**config.mk**
```make
export PLATFORM = asap7
export DESIGN_NAME = stage_wb
export DESIGN_NICKNAME = d
export VERILOG_FILES = /design/src/rtl/stage_wb.sv
export SDC_FILE = /design/constraint.sdc
export NUM_CORES = 1
export LEC_CHECK = 0
export ABC_AREA = 1
export BUFFER_PORTS_ARGS = -buffer_cell BUFx2_ASAP7_75t_R
export CAP_MARGIN = 20
export CORE_ASPECT_RATIO = 0.5
export CORE_MARGIN = 2
export CORE_UTILIZATION = 55
export CORNER = TC
export DETAILED_ROUTE_END_ITERATION = 10
export PLACE_DENSITY = 0.85
export SYNTH_ARGS = -nofsm -noshare
export SYNTH_HDL_FRONTEND = slang
export SYNTH_SLANG_ARGS = --single-unit
```
**constraint.sdc**
```tcl
# times in ps, capacitances in fF
create_clock -name clk -period 245 [get_ports clk]
set_input_delay 24.5 -clock clk [delete_from_list [all_inputs] [get_ports clk]]
set_output_delay 24.5 -clock clk [all_outputs]
set_load 3 [all_outputs]
```
**src/rtl/stage_wb.sv**
```systemverilog
// ---------------------------------------------------------------------------
// stage_wb : write-back stage of the 5-stage RISC-V pipeline.
//
// Holds the MEM/WB pipeline register and selects the register-file write data:
//   - LOAD      : byte/halfword/word pulled out of DMEM_data_out by the low two
//                 address bits, sign- or zero-extended according to funct3
//   - JAL/JALR  : DMEM_data_out unchanged (stage_MEM routes the link address
//                 onto it)
//   - otherwise : EX_MEM_alu_out
// Misaligned loads (and illegal load funct3 values) are captured with the
// write enable cleared and MEM_WB_misalign set.
//
// Ports
//   clk, reset_n                 clock, asynchronous active-low reset
//   EX_MEM_*                     instruction currently in MEM
//   DMEM_data_out                DMEM read word / link address, same cycle
//   MEM_WB_stall / MEM_WB_flush  hold / bubble the register (flush wins)
//   MEM_WB_valid, _reg_write_en, _rd, _wb_data, _misalign
//                                registered outputs to the register file and
//                                the forwarding unit
//   MEM_WB_retire_cnt            64-bit retired-instruction count
//
// Optional feature macro: WB_RETIRE_CNT_EN
//   defined   -> retire counter and MEM_WB_retire_cnt port are present
//   undefined -> both are absent; nothing else changes
// ---------------------------------------------------------------------------
module stage_wb #(
  parameter int REG_WIDTH      = 32,
  parameter int REG_ADDR_WIDTH = 5
) (
  input  logic                      clk,
  input  logic                      reset_n,
  input  logic                      EX_MEM_valid,
  input  logic                      EX_MEM_reg_write_en,
  input  logic [REG_ADDR_WIDTH-1:0] EX_MEM_rd,
  input  logic [6:0]                EX_MEM_inst_opcode,
  input  logic [2:0]                EX_MEM_funct3,
  input  logic [REG_WIDTH-1:0]      EX_MEM_alu_out,
  input  logic [REG_WIDTH-1:0]      DMEM_data_out,
  input  logic                      MEM_WB_stall,
  input  logic                      MEM_WB_flush,
  output logic                      MEM_WB_valid,
  output logic                      MEM_WB_reg_write_en,
  output logic [REG_ADDR_WIDTH-1:0] MEM_WB_rd,
  output logic [REG_WIDTH-1:0]      MEM_WB_wb_data,
  output logic                      MEM_WB_misalign
`ifdef WB_RETIRE_CNT_EN
  ,
  output logic [63:0]               MEM_WB_retire_cnt
`endif
);

  localparam logic [6:0] OP_LOAD = 7'b0000011;
  localparam logic [6:0] OP_JAL  = 7'b1101111;
  localparam logic [6:0] OP_JALR = 7'b1100111;

  localparam logic [2:0] F3_LB  = 3'b000;
  localparam logic [2:0] F3_LH  = 3'b001;
  localparam logic [2:0] F3_LW  = 3'b010;
  localparam logic [2:0] F3_LBU = 3'b100;
  localparam logic [2:0] F3_LHU = 3'b101;

  logic [1:0]           w_off;
  logic [7:0]           w_byte;
  logic [15:0]          w_half;
  logic [REG_WIDTH-1:0] w_wb_data;
  logic                 w_misalign;
  logic                 w_capture;

  logic                      r_valid;
  logic                      r_reg_write_en;
  logic [REG_ADDR_WIDTH-1:0] r_rd;
  logic [REG_WIDTH-1:0]      r_wb_data;
  logic                      r_misalign;

  assign w_off     = EX_MEM_alu_out[1:0];
  assign w_capture = !MEM_WB_flush && !MEM_WB_stall;

  // Byte and halfword lanes of the loaded word selected by the address offset.
  always_comb begin
    w_byte = 8'h00;
    case (w_off)
      2'd0:    w_byte = DMEM_data_out[7:0];
      2'd1:    w_byte = DMEM_data_out[15:8];
      2'd2:    w_byte = DMEM_data_out[23:16];
      default: w_byte = DMEM_data_out[31:24];
    endcase
  end

  assign w_half = w_off[1] ? DMEM_data_out[31:16] : DMEM_data_out[15:0];

  // Write-back data selection and misalignment detection. Misaligned
  // halfword/word loads still produce extracted data; only the write enable
  // is suppressed. Illegal load funct3 values produce zero data.
  always_comb begin
    w_wb_data  = EX_MEM_alu_out;
    w_misalign = 1'b0;
    if (EX_MEM_inst_opcode == OP_LOAD) begin
      case (EX_MEM_funct3)
        F3_LB:  w_wb_data = {{(REG_WIDTH-8){w_byte[7]}}, w_byte};
        F3_LBU: w_wb_data = {{(REG_WIDTH-8){1'b0}}, w_byte};
        F3_LH: begin
          w_wb_data  = {{(REG_WIDTH-16){w_half[15]}}, w_half};
          w_misalign = w_off[0];
        end
        F3_LHU: begin
          w_wb_data  = {{(REG_WIDTH-16){1'b0}}, w_half};
          w_misalign = w_off[0];
        end
        F3_LW: begin
          w_wb_data  = DMEM_data_out;
          w_misalign = (w_off != 2'd0);
        end
        default: begin
          w_wb_data  = '0;
          w_misalign = 1'b1;
        end
      endcase
    end else if (EX_MEM_inst_opcode == OP_JAL || EX_MEM_inst_opcode == OP_JALR) begin
      w_wb_data = DMEM_data_out;
    end
  end

  // MEM/WB register: flush beats stall beats capture.
  always_ff @(posedge clk or negedge reset_n) begin
    if (!reset_n) begin
      r_valid        <= 1'b0;
      r_reg_write_en <= 1'b0;
      r_rd           <= '0;
      r_wb_data      <= '0;
      r_misalign     <= 1'b0;
    end else if (MEM_WB_flush) begin
      r_valid        <= 1'b0;
      r_reg_write_en <= 1'b0;
      r_rd           <= '0;
      r_wb_data      <= '0;
      r_misalign     <= 1'b0;
    end else if (!MEM_WB_stall) begin
      r_valid        <= EX_MEM_valid;
      // Writes to x0 and misaligned loads never reach the register file.
      r_reg_write_en <= EX_MEM_valid && EX_MEM_reg_write_en &&
                        (EX_MEM_rd != '0) && !w_misalign;
      r_rd           <= EX_MEM_rd;
      r_wb_data      <= w_wb_data;
      r_misalign     <= EX_MEM_valid && w_misalign;
    end
  end

  assign MEM_WB_valid        = r_valid;
  assign MEM_WB_reg_write_en = r_reg_write_en;
  assign MEM_WB_rd           = r_rd;
  assign MEM_WB_wb_data      = r_wb_data;
  assign MEM_WB_misalign     = r_misalign;

`ifdef WB_RETIRE_CNT_EN
  logic [63:0] r_retire_cnt;

  // Counts every real instruction at the edge it enters WB; misaligned loads
  // included. Wraps naturally at 2^64.
  always_ff @(posedge clk or negedge reset_n) begin
    if (!reset_n) begin
      r_retire_cnt <= '0;
    end else if (w_capture && EX_MEM_valid) begin
      r_retire_cnt <= r_retire_cnt + 64'd1;
    end
  end

  assign MEM_WB_retire_cnt = r_retire_cnt;
`else
  logic w_unused_capture;
  assign w_unused_capture = w_capture;
`endif

endmodule

```
# Word level (Yosys, flattened, before mapping)
# Cells that the tools add are included.
[classes]
muxes = 17
n_reduce_logical = 12
eq_ne = 10
[ops]
columns = ["operator", "n"]
rows = [
  ["case mux 32 bit (5 select lines)", 1],
  ["2-to-1 mux 32 bit", 4],
  ["case mux 8 bit (3 select lines)", 1],
  ["2-to-1 mux 16 bit", 1],
  ["== test 7 bit, second input constant", 2],
  ["2-to-1 mux 5 bit", 2],
  ["== test 7 x 2 -> 1 bit, second input constant", 1],
  ["2-to-1 mux 1 bit", 7],
  ["== test 3 bit, second input constant", 2],
  ["nonzero test 5 bit", 1],
  ["logical AND 1 bit", 4],
  ["OR reduction 2 bit", 2],
  ["== test 3 x 1 -> 1 bit, second input constant", 1],
  ["== test 3 x 2 -> 1 bit, second input constant", 1],
  ["logical NOT 3 bit", 1],
  ["case mux 1 bit (3 select lines)", 1],
  ["== test 2 x 1 -> 1 bit, second input constant", 1],
  ["== test 2 bit, second input constant", 1],
  ["logical NOT 2 bit", 1],
  ["inequality test 2 x 1 -> 1 bit, second input constant", 1],
  ["nonzero test 2 bit", 1],
  ["logical NOT 1 bit", 1],
  ["logical OR 1 bit", 1],
]
[totals]
output_inout_bits = 40
input_bits = 85
register_bits = 40
wordCells = 44

# Depth between registers and ports, before layout
# Gate-level depths: netlist of the first run.
[logic_depth]
word_depth = 8
mapped_depth = 10
depth_no_buf = 8

# Worst setup path before layout of the first run
# No wires, ideal clock.
[synth_path]
kind = "input port to flip-flop"
from = "in EX_MEM_inst_opcode[1]"
to = "reg r_wb_data[22], in the netlist MEM_WB_wb_data[22]"
t_arrival_ps = 186.3
setup_ps = 25.1
t_required_ps = 219.9
n_path_buf = 2
cell_stages = 9
path_slack_ps = 33.5
path_cell_list = "AND2x4 NAND2x2 NOR2x2 INVx2 BUFx6f BUFx12f AND2x2 OAI21x1 OAI21x1"
[synth_between]
elab_chain_cells = 6
elab_cells_between_ends = 8
classes_between = "3 x eq/ne; 4 x mux; 1 x reduce/logical"
[synth_lines]
columns = ["item", "line", "rtl"]
rows = [
  ["start: declaration", "36", "input logic [6:0] EX_MEM_inst_opcode,"],
  ["== test 7 bit", "119", "end else if (EX_MEM_inst_opcode == OP_JAL || EX_MEM_inst_opcode == OP_JALR) begin"],
  ["logical OR 1 bit", "119", ""],
  ["2-to-1 mux 32 bit", "119", ""],
  ["2-to-1 mux 32 bit (*)", "98", "if (EX_MEM_inst_opcode == OP_LOAD) begin"],
  ["2-to-1 mux 32 bit (*)", "138", "end else if (!MEM_WB_stall) begin"],
  ["2-to-1 mux 32 bit (*)", "132", "end else if (MEM_WB_flush) begin"],
  ["end signal: assignment", "144", "r_wb_data <= w_wb_data;"],
  ["end: declaration", "73", "logic [REG_WIDTH-1:0] r_wb_data;"],
]
# Every way passes the cells marked *; elsewhere a longest branch is shown, timed or not. The select of a mux whose other input is x is not followed.
# A chain may end at the register's enable or synchronous reset.

# Worst setup path after layout of the first run
[layout_path]
from = "reg r_reg_write_en, in the netlist MEM_WB_reg_write_en"
to = "out MEM_WB_reg_write_en"
[layout_rtl]
columns = ["item", "line", "rtl"]
rows = [
  ["start: declaration", "71", "logic r_reg_write_en;"],
  ["start signal: assignment", "141", "r_reg_write_en <= EX_MEM_valid && EX_MEM_reg_write_en &&"],
  ["end: declaration", "43", "output logic MEM_WB_reg_write_en,"],
]
# No word-level cell between the ends.

==> results.md, run 1 <==
Yosys:
- Averaged over all synthesized cells, the footprint is 0.119 um^2.
- After synthesis, flip-flops and latches occupy roughly a quarter of the total area.
- The post-synthesis cell type count is 26.
- After synthesis the cells add up to between 50 and 60 um^2.
- Counting every instance in the synthesized netlist gives around 490.
- Counting flops and latches in the post-synthesis netlist gives 40.
- The yosys synthesis warning count is 1.

Worst setup path:
- For this design, the slowest cell found on the critical path is DFFASRHQNx1_ASAP7_75t_R.
- Of all nets on the critical path, the largest fanout is 2.
- STA classifies the critical path startpoint as a register.
- The worst setup slack for register-to-register paths is approximately 130 ps.
- At the worst endpoint, the arrival time is approximately 160 ps.
- The kind of cell with the highest combined delay along the critical path is flip-flops.
- The depth of the most critical reg-to-reg path is 3.
- STA puts the critical path data required time at roughly 220 ps.
- The critical path contains buffers and inverters numbering 2 combined.
- The origin of the worst setup path is MEM_WB_reg_write_en.
- In this run the critical register-to-register path is captured at MEM_WB_wb_data[1].
- The largest stage delay on the critical path is 68 ps.
- The critical path endpoint category is an output port.
- The type of the worst setup path is register to output port.
- The worst register-to-register path begins at MEM_WB_wb_data[1].
- Walking the worst path, the cells encountered are INVx1, BUFx2.

Timing:
- The measured slew at the worst slew-check pin is about 180 ps.
- The number of max-slew violations in the final report is 0.
- Setup repair after global routing left no endpoint under its margin.
- After layout, the worst path uses 76.4% of the clock period.
- Measured against its own limit, the worst slew margin works out to between 40 and 50%.
- The final-report setup violation count is 0.
- Between clock sinks in the finished design, the worst skew comes to 0 ps.
- After layout, the minimum clock period comes to around 190 ps.
- The final-report hold violation count is 0.
- The least setup slack across all paths after layout is between 50 and 60 ps.
- The maximum achievable frequency is 5340 MHz.

Global routing:
- The largest net degree at the start of global routing is between 40 and 50.
- Global routing finished with a remaining overflow of 0.
- The via count of the first global-routing pass is roughly 4,400.
- The overall routing resource usage is 8.50%.
- The first-pass GRT wire length is roughly 2300 um.

Power:
- The total power after layout is 0.000445 W.
- The switching share of power is roughly two fifths.
- The switching power total is roughly 0.00018 W.
- Combinational cells account for about two fifths of the total power.
- The leakage power total is between 50 and 60 nW.
- Cell internal power was estimated by the tool at 0.000264 W.
- The clock network burns between 20 and 30% of the power.
- The power per cell area is 6300 nW/um^2.
- The sequential group share of total power is a little under a third.
- The maximum resistive drop on vdd is ~2.4 mV.

Clock tree:
- The number of gates resized after CTS was 0.
- The clock slew at the register clock pins of the worst setup and hold paths is about 25 ps.
- The count of hold buffers inserted by post-cts repair is 6.
- The clock sink count is 40.
- Buffers added to address setup during post-CTS repair amount to 0.
- TritonCTS created 5 clock buffers.
- The insertion delay to the later sink of the worst-skew pair is 57 ps.
- Clock tree synthesis selected as its root buffer the cell BUFx4_ASAP7_75t_R.
- The number of H-tree levels is 2.
- The clock passes through at most 2 buffers.
- TritonCTS built the clock tree.

Floorplanning:
- about 130 I/O pins were placed.
- From bottom edge to top edge, the die measures between 10 and 15 um.
- The horizontal die dimension is between 15 and 20 um.
- Once the floorplan was initialized, standard cells occupied ~57% of the core.
- The floorplan die area is 208 um^2.
- The region available for standard cell placement spans a little over 100 um^2.
- The number of cell rows is 26.

Place:
- The pre-CTS setup slack is -2.30 ps.
- The number of instances in the placed design is 696.
- The number of port buffers is about 120.
- The HPWL after detailed placement is around 1200 um.
- At the end of routability-driven placement, the weighted congestion stood at approximately 0.59.
- The placed instances occupy a cell area of ~69 um^2.

Outcome:
- The run finished with clean final reports.

Detailed routing:
- The count of routing violations after the opening detailed-route iteration is 98.
- The routed design has around 1400 um of wire.
- In this run the remaining antenna-violating nets after routing total 0.
- After detailed routing, the wire length on M2 is approximately 470 um.
- In the routed layout, each cell is associated on average with a via count of ~6.6.
- The first detailed-routing pass ran for 4 iterations.
- Across all layers, the routed design uses roughly 4,700 vias.
- The total M3 wirelength after detailed routing is 600 um.
- After detailed routing, the number of remaining DRC violations is 0.
- In the detailed route, the total length drawn on M4 is between 200 and 250 um.
- The routed length per placed instance is about 2 um.

Final layout:
- Cells with a size suffix above 1 make up about a third of the layout.
- The finished cells cover roughly 71 um^2.
- Leaving out fill and tap cells, the most frequent cell in the layout is OAI21x1_ASAP7_75t_R.
- In the layout the commonest cells are 140 x OAI21x1_ASAP7_75t_R, 131 x BUFx2_ASAP7_75t_R, 80 x INVx1_ASAP7_75t_R.
- From synthesis to final layout, the design area changed by 22.3%.
- At the end of the flow the core is filled with cells to ~70%.
- The net total in the final layout is about 740.
- The number of standard cells in the final layout excluding fillers is 710.
- The count of inserted antenna diode cells is 0.

Run:
- The max-capacitance violation count is 0.

Min path:
- Along the worst hold path, the cell count comes to 5.
- The worst min-delay path startpoint is EX_MEM_alu_out[3].
- For hold timing, the worst endpoint is MEM_WB_wb_data[3].
- The class of the tightest hold or removal check is input pin to register.
[per-stage QoR]
stage | setup TNS, ps | hold WS [ps]
floorplan | 0 | 3.34
global placement | 0 | 51.0
detailed placement | -20.9 | 51.3
CTS | 0 | 1.05
global route | 0 | 1.45
finish | 0 | 1.84
[per-layer routing]
metal,share of wire (%),vias up,track usage (%)
M7,0,-,0
M6,0,0,0
M5,8.6,0,4.20
M4,17,95,4.58
M3,42,360,14.7
M2,32,2415,18.5
M1,-,1845,-
[cell usage after synthesis]
master	number	area share (%)
AO21x1_ASAP7_75t_R	4	0.60
BUFx3_ASAP7_75t_R	3	0.45
INVx1_ASAP7_75t_R	80	6.0
BUFx4_ASAP7_75t_R	1	0.18
DFFASRHQNx1_ASAP7_75t_R	40	26
NAND2x1_ASAP7_75t_R	55	8.3
NAND2x2_ASAP7_75t_R	4	1.0
AND2x4_ASAP7_75t_R	2	0.50
BUFx12f_ASAP7_75t_R	4	1.8
AND2x2_ASAP7_75t_R	32	4.8
NOR2x2_ASAP7_75t_R	3	0.76
BUFx2_ASAP7_75t_R	12	1.5
AOI21x1_ASAP7_75t_R	26	5.2
AND3x1_ASAP7_75t_R	3	0.45
NOR2x1_ASAP7_75t_R	43	6.5
OR5x1_ASAP7_75t_R	1	0.20
NOR3x1_ASAP7_75t_R	2	0.55
OAI22x1_ASAP7_75t_R	1	0.25
OAI21x1_ASAP7_75t_R	140	28
NAND3x1_ASAP7_75t_R	9	2.5
AO22x1_ASAP7_75t_R	6	1.4
INVx2_ASAP7_75t_R	5	0.50
BUFx4f_ASAP7_75t_R	1	0.20
TIEHIx1_ASAP7_75t_R	1	0.076
BUFx6f_ASAP7_75t_R	6	1.5
INVx5_ASAP7_75t_R	1	0.18
[flip-flops by register name (all words and copies together) (netlist names)]
signal               cells
MEM_WB_wb_data          32
MEM_WB_rd                5
MEM_WB_misalign          1
MEM_WB_reg_write_en      1
MEM_WB_valid             1
[kinds of logic after synthesis]
family / share of synthesized area [%]
simple gates: 25.6
flops: 26.2
compound gates: 35.7
buf+inv: 12.4
other cells: 0.0756
[worst max-delay path by stage]
stage	slack, ps	to	depth (start not counted)
6_report	58	MEM_WB_reg_write_en	2
5_1_grt	51	MEM_WB_wb_data[9]	2
4_1_cts	57	MEM_WB_wb_data[9]	2
3_5_place_dp	-2	MEM_WB_wb_data[23]	7
3_3_place_gp	2	MEM_WB_wb_data[31]	7
2_1_floorplan	34	MEM_WB_wb_data[22]	9
[power groups by stage]
stage                     registers, W  logic (W)  clock network [W]
after floorplan               0.000145   0.000120                  0
after detailed placement      0.000146   0.000174                  0
final                         0.000142   0.000176           0.000128
after CTS                     0.000142   0.000176           0.000128
after global routing          0.000142   0.000185           0.000133
after global placement        0.000145   0.000173                  0
[final cells by class]
class / instances / area, um^2
multi-input combinational: 331 / 35.5
fill: 580 / 30.5
sequential: 40 / 15.2
timing repair buffer: 153 / 12.1
inverter: 86 / 3.89
tie: 40 / 1.75
tap: 52 / 1.52
clock buffer: 7 / 0.787
clock inverter: 1 / 0.0729
[tightest hold or removal path: stages]
cell	delay [ps]
BUFx2_ASAP7_75t_R	16
OAI21x1_ASAP7_75t_R	7
OAI21x1_ASAP7_75t_R	7
OAI21x1_ASAP7_75t_R	12
OAI21x1_ASAP7_75t_R	9
No activity file was read; power rests on OpenSTA's default activity.
==> run 2, diff against run 1 <==
- clock period: 245 -> 188 ps (I/O delays scaled with it)
==> results.md, run 2 (synthesis results as in run 1) <==
Clock tree:
- TritonCTS built the clock tree.
- CTS built an H-tree with a depth of 2.
- CTS saw 40 sinks.
- The tree is rooted in a BUFx4_ASAP7_75t_R.
- The clock slew at the register clock pins of the worst setup and hold paths is between 20 and 30 ps.
- The insertion delay to the later sink of the worst-skew pair is roughly 60 ps.
- In this run the deepest clock path goes through 2 buffers.
- Buffers inserted during clock tree synthesis total 5.

Worst setup path:
- The data required time of the critical path is roughly 170 ps.
- The number of cells on the worst reg-to-reg path is 5.
- The setup path with the least slack is of type register to output port.
- The worst setup path is launched from a register.
- The critical path arrival is between 150 and 200 ps.
- Of all nets on the critical path, the largest fanout is 2.
- The worst setup path is captured at an output port.
- For flop-to-flop paths, the worst setup slack is 36 ps.

Timing:
- The maximum achievable frequency is ~5400 MHz.
- The worst slew slack as a fraction of its limit is about three quarters.
- The post-route clock skew is 0 ps.
- The number of max-slew violations in the final report was 0.
- The final-report hold violation count is 4.
- On the final layout, the worst hold slack is -0.611 ps.
- After layout, the worst setup slack is about 4.5 ps.
- The measured slew at the worst slew-check pin is 84.1 ps.
- The final critical path takes up about 98% of the cycle.
- The final-report setup violation count is 0.
- The time the final worst path needs with I/O delays and setup is roughly 180 ps.

Floorplanning:
- Once the floorplan was initialized, standard cells occupied a little under three fifths of the core.
- The region available for standard cell placement spans between 100 and 150 um^2.
- After floorplanning, the core was divided into 26 placement rows.
- The floorplan die area is 208 um^2.
- In this run the vertical extent of the chip is between 10 and 15 um.
- The horizontal die dimension is around 19 um.
- In this run the count of I/O pins placed on the die edge is approximately 130.

Place:
- The count of buffers added on input and output ports is 124.
- The pre-CTS setup slack is -32.8 ps.
- The weighted congestion reported at the end of routability-driven placement is about 0.62.
- The placement-stage cell area is roughly 74 um^2.
- The number of instances in the placed design is around 730.
- The HPWL after detailed placement is 1290 um.

Power:
- The sequential group share of total power is between 30% and 40%.
- The relative contribution of the clock network to total power is a little over a quarter.
- The switching power total is approximately 0.00026 W.
- The combinational power share is a little over two fifths.
- The maximum resistive drop on vdd is 3.17 mV.
- The leakage power total is 69.9 nW.
- Cell internal power was estimated by the tool at approximately 0.00035 W.
- After layout, the design draws a total of roughly 0.0006 W.
- The switching share of power is 42.7%.
- Power spread over the standard cell area amounts to about 7800 nW/um^2.

Final layout:
- The multi-input logic area is approximately 36 um^2.
- The fraction of layout instances using a drive strength above 1 is around 40%.
- The fill cell total of the finished layout is around 490.
- The count of cells in the finished layout, fillers not included, comes to about 800.
- The final design area excluding fillers is around 79 um^2.
- The number of flip-flops under the largest register name is 32.
- The area growth from synthesis to layout is 36.6%.
- In the layout the commonest cells are 177 x BUFx2_ASAP7_75t_R, 140 x OAI21x1_ASAP7_75t_R, 79 x INVx1_ASAP7_75t_R.
- The library cell used most frequently in the layout, excluding fill and tap cells, is BUFx2_ASAP7_75t_R.
- The net count of the finished layout is approximately 830.
- The repair_antennas step left the layout with diodes totalling 0.
- For this run, the share of the core covered by cells in the final layout is approximately four fifths.
- The total area of sequential cells is 15.2 um^2.

Detailed routing:
- The total detailed-routing wirelength is between 1500 and 2000 um.
- The detailed router finished its first iteration with approximately 120 violations.
- The total via count after detailed routing is ~5,300.
- The final antenna-violating net count is 0.
- Using the TritonRoute via totals, the vias-per-cell ratio works out to 6.59.
- The number of DRC violations after detailed routing is 0.
- The routed length per placed instance is between 2 and 2.5 um.
- For this run, the detailed router's first-pass iteration total came to 4.

Global routing:
- The first global-routing pass estimated 2530 um of wire.
- The largest net degree at the start of global routing is 41.
- Summed over all layers, the global routing overflow is 0.
- Global routing consumed, over all layers together, 9.43% of the routing resources.
- The via count of the first global-routing pass is 4,947.

Outcome:
- The checks that failed: negative hold slack.
- The run finished, with violations left.

Min path:
- The path class of the tightest hold or removal check is input pin to async pin.

Run:
- The max-capacitance violation count is 0.
run 2: cell types whose count changed in the layout (fill, tap and decap cells not counted):
cell                change
INVx1_ASAP7_75t_R       -1
BUFx6f_ASAP7_75t_R     +15
INVx3_ASAP7_75t_R       -1
BUFx2_ASAP7_75t_R      +46
INVx5_ASAP7_75t_R       +1
BUFx3_ASAP7_75t_R      +28
AND2x2_ASAP7_75t_R      -2
INVx2_ASAP7_75t_R       +1
INVx4_ASAP7_75t_R       +2
AND2x4_ASAP7_75t_R      +2
run 2: timing repair:
action	CTS	global route
setup endpoints to repair	0	8
gates resized for setup	0	1
setup buffers	0	7
endpoints found under the hold margin	57	0
hold buffers	53	0
run 2: final cells by class:
class                           instances  share of cell area [%]
Tie cell                               40                    2.21
Sequential cell                        40                    19.2
Clock buffer                            5                   0.646
Tap cell                               52                    1.92
Timing Repair Buffer                  244                    25.7
Inverter                               86                    4.94
Multi-Input combinational cell        331                    45.0
Clock inverter                          3                   0.350
run 2: per-stage QoR:
step / hold slack (ps) / setup TNS, ps
global route: -0.128 / -1.79
global placement: 32.6 / -814
detailed placement: 33.1 / -903
floorplan: -2.36 / -411
finish: -0.611 / 0
CTS: 0.460 / 0
run 2: path summary, 6_finish.rpt:
kind / from / endpoint
max in group asynchronous: reset_n / MEM_WB_wb_data[5]
max: MEM_WB_reg_write_en / MEM_WB_reg_write_en
min: reset_n / MEM_WB_wb_data[27]
max reg2reg: MEM_WB_wb_data[2] / MEM_WB_wb_data[2]
min in group clk: DMEM_data_out[1] / MEM_WB_wb_data[1]
min reg2reg: MEM_WB_rd[0] / MEM_WB_rd[0]
run 2: power by group through the flow:
stage               Combinational [W]  Clock [W]  Sequential (W)
floorplan                    0.000157          0        0.000189
global placement             0.000242          0        0.000189
detailed placement           0.000245          0        0.000190
CTS                          0.000264   0.000157        0.000184
global route                 0.000282   0.000166        0.000185
finish                       0.000270   0.000161        0.000184
run 2: layer usage:
layer	up-vias	wire length [um]	global-route usage (%)
M1	2027	-	-
M2	2687	555	21.2
M3	464	727	17.7
M4	98	232	3.67
M5	2	106	3.42
M6	0	4	0
M7	-	0	0
run 2: critical path: stages, from the launching register on:
cell,delay [ps]
DFFASRHQNx1_ASAP7_75t_R,68
INVx1_ASAP7_75t_R,13
BUFx2_ASAP7_75t_R,24
==> run 3, diff against run 2 <==
- clock period: 188 -> 176 ps (I/O delays scaled with it)
==> results.md, run 3 (synthesis results as in run 1) <==
Timing:
- Counting I/O delays and the setup requirement, the final critical path takes ~180 ps.
- The post-route worst hold slack is -0.530 ps.
- The final-report hold violation count came to 1.
- For the pin with the worst max-slew slack, the measured transition is roughly 86 ps.
- The worst slew slack as a fraction of its limit is approximately three quarters.
- Setup repair after global routing could not meet its margin everywhere.
- The final clock period utilization by the worst path is 102%.
- The post-route clock skew is 0 ps.
- Derived from the worst setup path, the maximum achievable clock frequency is between 5000 and 6000 MHz.
- The number of max-slew violations in the final report is 0.
- Setup violations remaining at the end of the flow were counted as 8.
- Across all setup checks in the final design, the least slack found is -3.85 ps.

Floorplanning:
- Measured along the y axis, the die boundary spans 11.3 um.
- The starting density of the core is 57.2%.
- The die is around 19 um wide.
- Row generation in the floorplan step produced 26 rows.
- The floorplan step defined a die boundary enclosing around 210 um^2.
- The core region area is 101 um^2.
- The top-level port count is approximately 130.

Final layout:
- The top cell types in the final layout, fill and taps aside, are 140 x OAI21x1_ASAP7_75t_R, 130 x BUFx2_ASAP7_75t_R, 110 x BUFx3_ASAP7_75t_R.
- Across the whole layout, storage elements account for 15.2 um^2.
- The fraction of layout instances using a drive strength above 1 is about 42%.
- The fill cell total of the finished layout is ~480.
- The finished layout holds ~800 standard cells, fillers aside.
- The post-layout utilization of the core is roughly 80%.
- Summing all multi-input logic gate instances after layout gives approximately 36 um^2.
- The count of inserted antenna diode cells is 0.
- In the final design database the tool counted 851 nets.
- Compared with the post-synthesis result, the final layout area differs by 40.4%.
- The most common cell after layout, fill and taps aside is OAI21x1_ASAP7_75t_R.
- The register with the most flip-flops in the layout has 32 of them.

Detailed routing:
- The routed length per placed instance is 2.07 um.
- The detailed-routing iteration count for the pre-antenna-repair pass is 4.
- The final antenna-violating net count is 0.
- In the routed design, unresolved DRC markers number 0.
- The count of routing violations after the opening detailed-route iteration is 64.
- The final layout contains routed wiring with a total length of 1690 um.
- The routed layout has 5,413 vias.
- Dividing the detail-routed via count by the number of cells gives 6.62.

Worst setup path:
- The library cell contributing the largest single delay on the critical path is DFFASRHQNx1_ASAP7_75t_R.
- The data required time of the critical path is between 150 and 200 ps.
- Walking the worst path, the cells encountered are INVx1, BUFx3.
- The number of buffers and inverters on the critical path is 2.
- On the worst path, the slowest cell contributes a delay of 66 ps.
- The worst setup path is captured at an output port.
- The critical path arrival is between 150 and 200 ps.
- Of all nets on the critical path, the largest fanout is 2.
- The critical path in this run is classified as register to output port.
- The nature of the critical path startpoint is a register.
- The cell type group with the largest total delay on the critical path is flip-flops.
- The startpoint of the worst register-to-register path is MEM_WB_wb_data[29].
- The most critical setup path has its startpoint at MEM_WB_rd[2].

Clock tree:
- After clock tree synthesis, the clock-pin slew on the worst setup and hold paths is between 20 and 25 ps.
- CTS built an H-tree with a depth of 2.
- The maximum buffer depth of the clock tree is 2.
- In this run the clock root is driven by a BUFx4_ASAP7_75t_R.
- The clock tree from TritonCTS is done.
- The insertion delay to the later sink of the worst-skew pair is around 57 ps.
- For this design, the sink count on the clock tree is 40.
- Counting the buffers created by CTS gives 5.

Global routing:
- The first global-routing pass estimated 2520 um of wire.
- The final global-route overflow total is 0.
- The via count of the first global-routing pass is ~5,100.
- Entering global routing, the biggest net connects 41 pins.
- The overall routing resource usage is 9.38%.

Min path:
- The tightest min-delay check is of the input pin to register type.
- The worst min-delay path startpoint is EX_MEM_alu_out[9].

Outcome:
- The checks that failed: negative hold slack, negative setup slack.
- The flow ran to the end, but the final reports show violations.

Run:
- Across the run, the number of max-cap violations was 0.

Place:
- The HPWL after detailed placement is around 1300 um.
- The number of instances in the placed design is 731.
- The weighted congestion reported at the end of routability-driven placement is around 0.62.
- Port buffering added approximately 120 buffers.

Power:
- The total power after layout is around 0.00069 W.
- The leakage power total is 74.0 nW.
- Dividing total power by cell area gives a power density of between 8000 and 9000 nW/um^2.
- IR analysis of the VDD net gives a maximum drop of 3.68 mV.
-- run 3: cell count changes in the layout (fill, tap and decap cells not counted) --
cell,change
BUFx8_ASAP7_75t_R,+2
BUFx3_ASAP7_75t_R,+68
NAND2x2_ASAP7_75t_R,+1
INVx1_ASAP7_75t_R,-4
BUFx10_ASAP7_75t_R,-2
INVx2_ASAP7_75t_R,+4
INVx4_ASAP7_75t_R,-2
NAND2x1_ASAP7_75t_R,-1
BUFx2_ASAP7_75t_R,-47
INVx5_ASAP7_75t_R,-1
BUFx6f_ASAP7_75t_R,-1
-- run 3: through the flow --
step	setup WS, ps	setup TNS (ps)	instance area, um^2
floorplan	-28.1	-754	59.7
global placement	-46.5	-1399	73.2
detailed placement	-55.2	-1532	73.2
CTS	-1.04	-1.04	78.2
global route	-11.4	-93.7	81.2
finish	-3.85	-15.5	81.2
-- run 3: path summary, 6_finish.rpt --
path / depth (start not counted) / endpoint / slack, ps
hold / removal: 4 / MEM_WB_wb_data[9] / -0.5
setup / recovery: 2 / MEM_WB_rd[2] / -4
max in group asynchronous: 4 / MEM_WB_wb_data[6] / 144
hold reg to reg: 2 / MEM_WB_rd[3] / 68
setup reg to reg: 5 / MEM_WB_wb_data[29] / 23
min in group asynchronous: 4 / MEM_WB_wb_data[22] / 5
-- run 3: report_power, final --
group          switching (W)  internal [W]  total [W]  leakage (nW)
Sequential        0.00000550      0.000192   0.000198          6.14
Clock              0.0000921     0.0000895   0.000182          1.07
Combinational       0.000170      0.000140   0.000311          66.8
-- run 3: routing by layer --
metal  global-route usage (%)  wire [um]  share of wire (%)
M7                          0          0                  0
M6                          0          0                  0
M5                       3.48        123                7.3
M4                       4.42        248                 15
M3                       18.2        792                 47
M2                       19.8        529                 31
-- run 3: what timing repair did --
item	4_1_cts	5_1_grt
gates cloned	0	0
hold buffers	41	5
setup buffers	8	26
gates resized for setup	26	21
setup endpoints to repair	32	40
endpoints found under the hold margin	70	5
-- run 3: final cells by class --
type	instances	area share [%]
Clock buffer	7	1.06
Multi-Input combinational cell	331	43.9
Tie cell	40	2.15
Timing Repair Buffer	262	27.5
Inverter	86	4.88
Sequential cell	40	18.7
Tap cell	52	1.87
-- run 3: worst min-delay path, cell delays in order --
cell	delay, ps
BUFx2_ASAP7_75t_R	15
AND2x2_ASAP7_75t_R	19
OAI21x1_ASAP7_75t_R	12
OAI21x1_ASAP7_75t_R	9
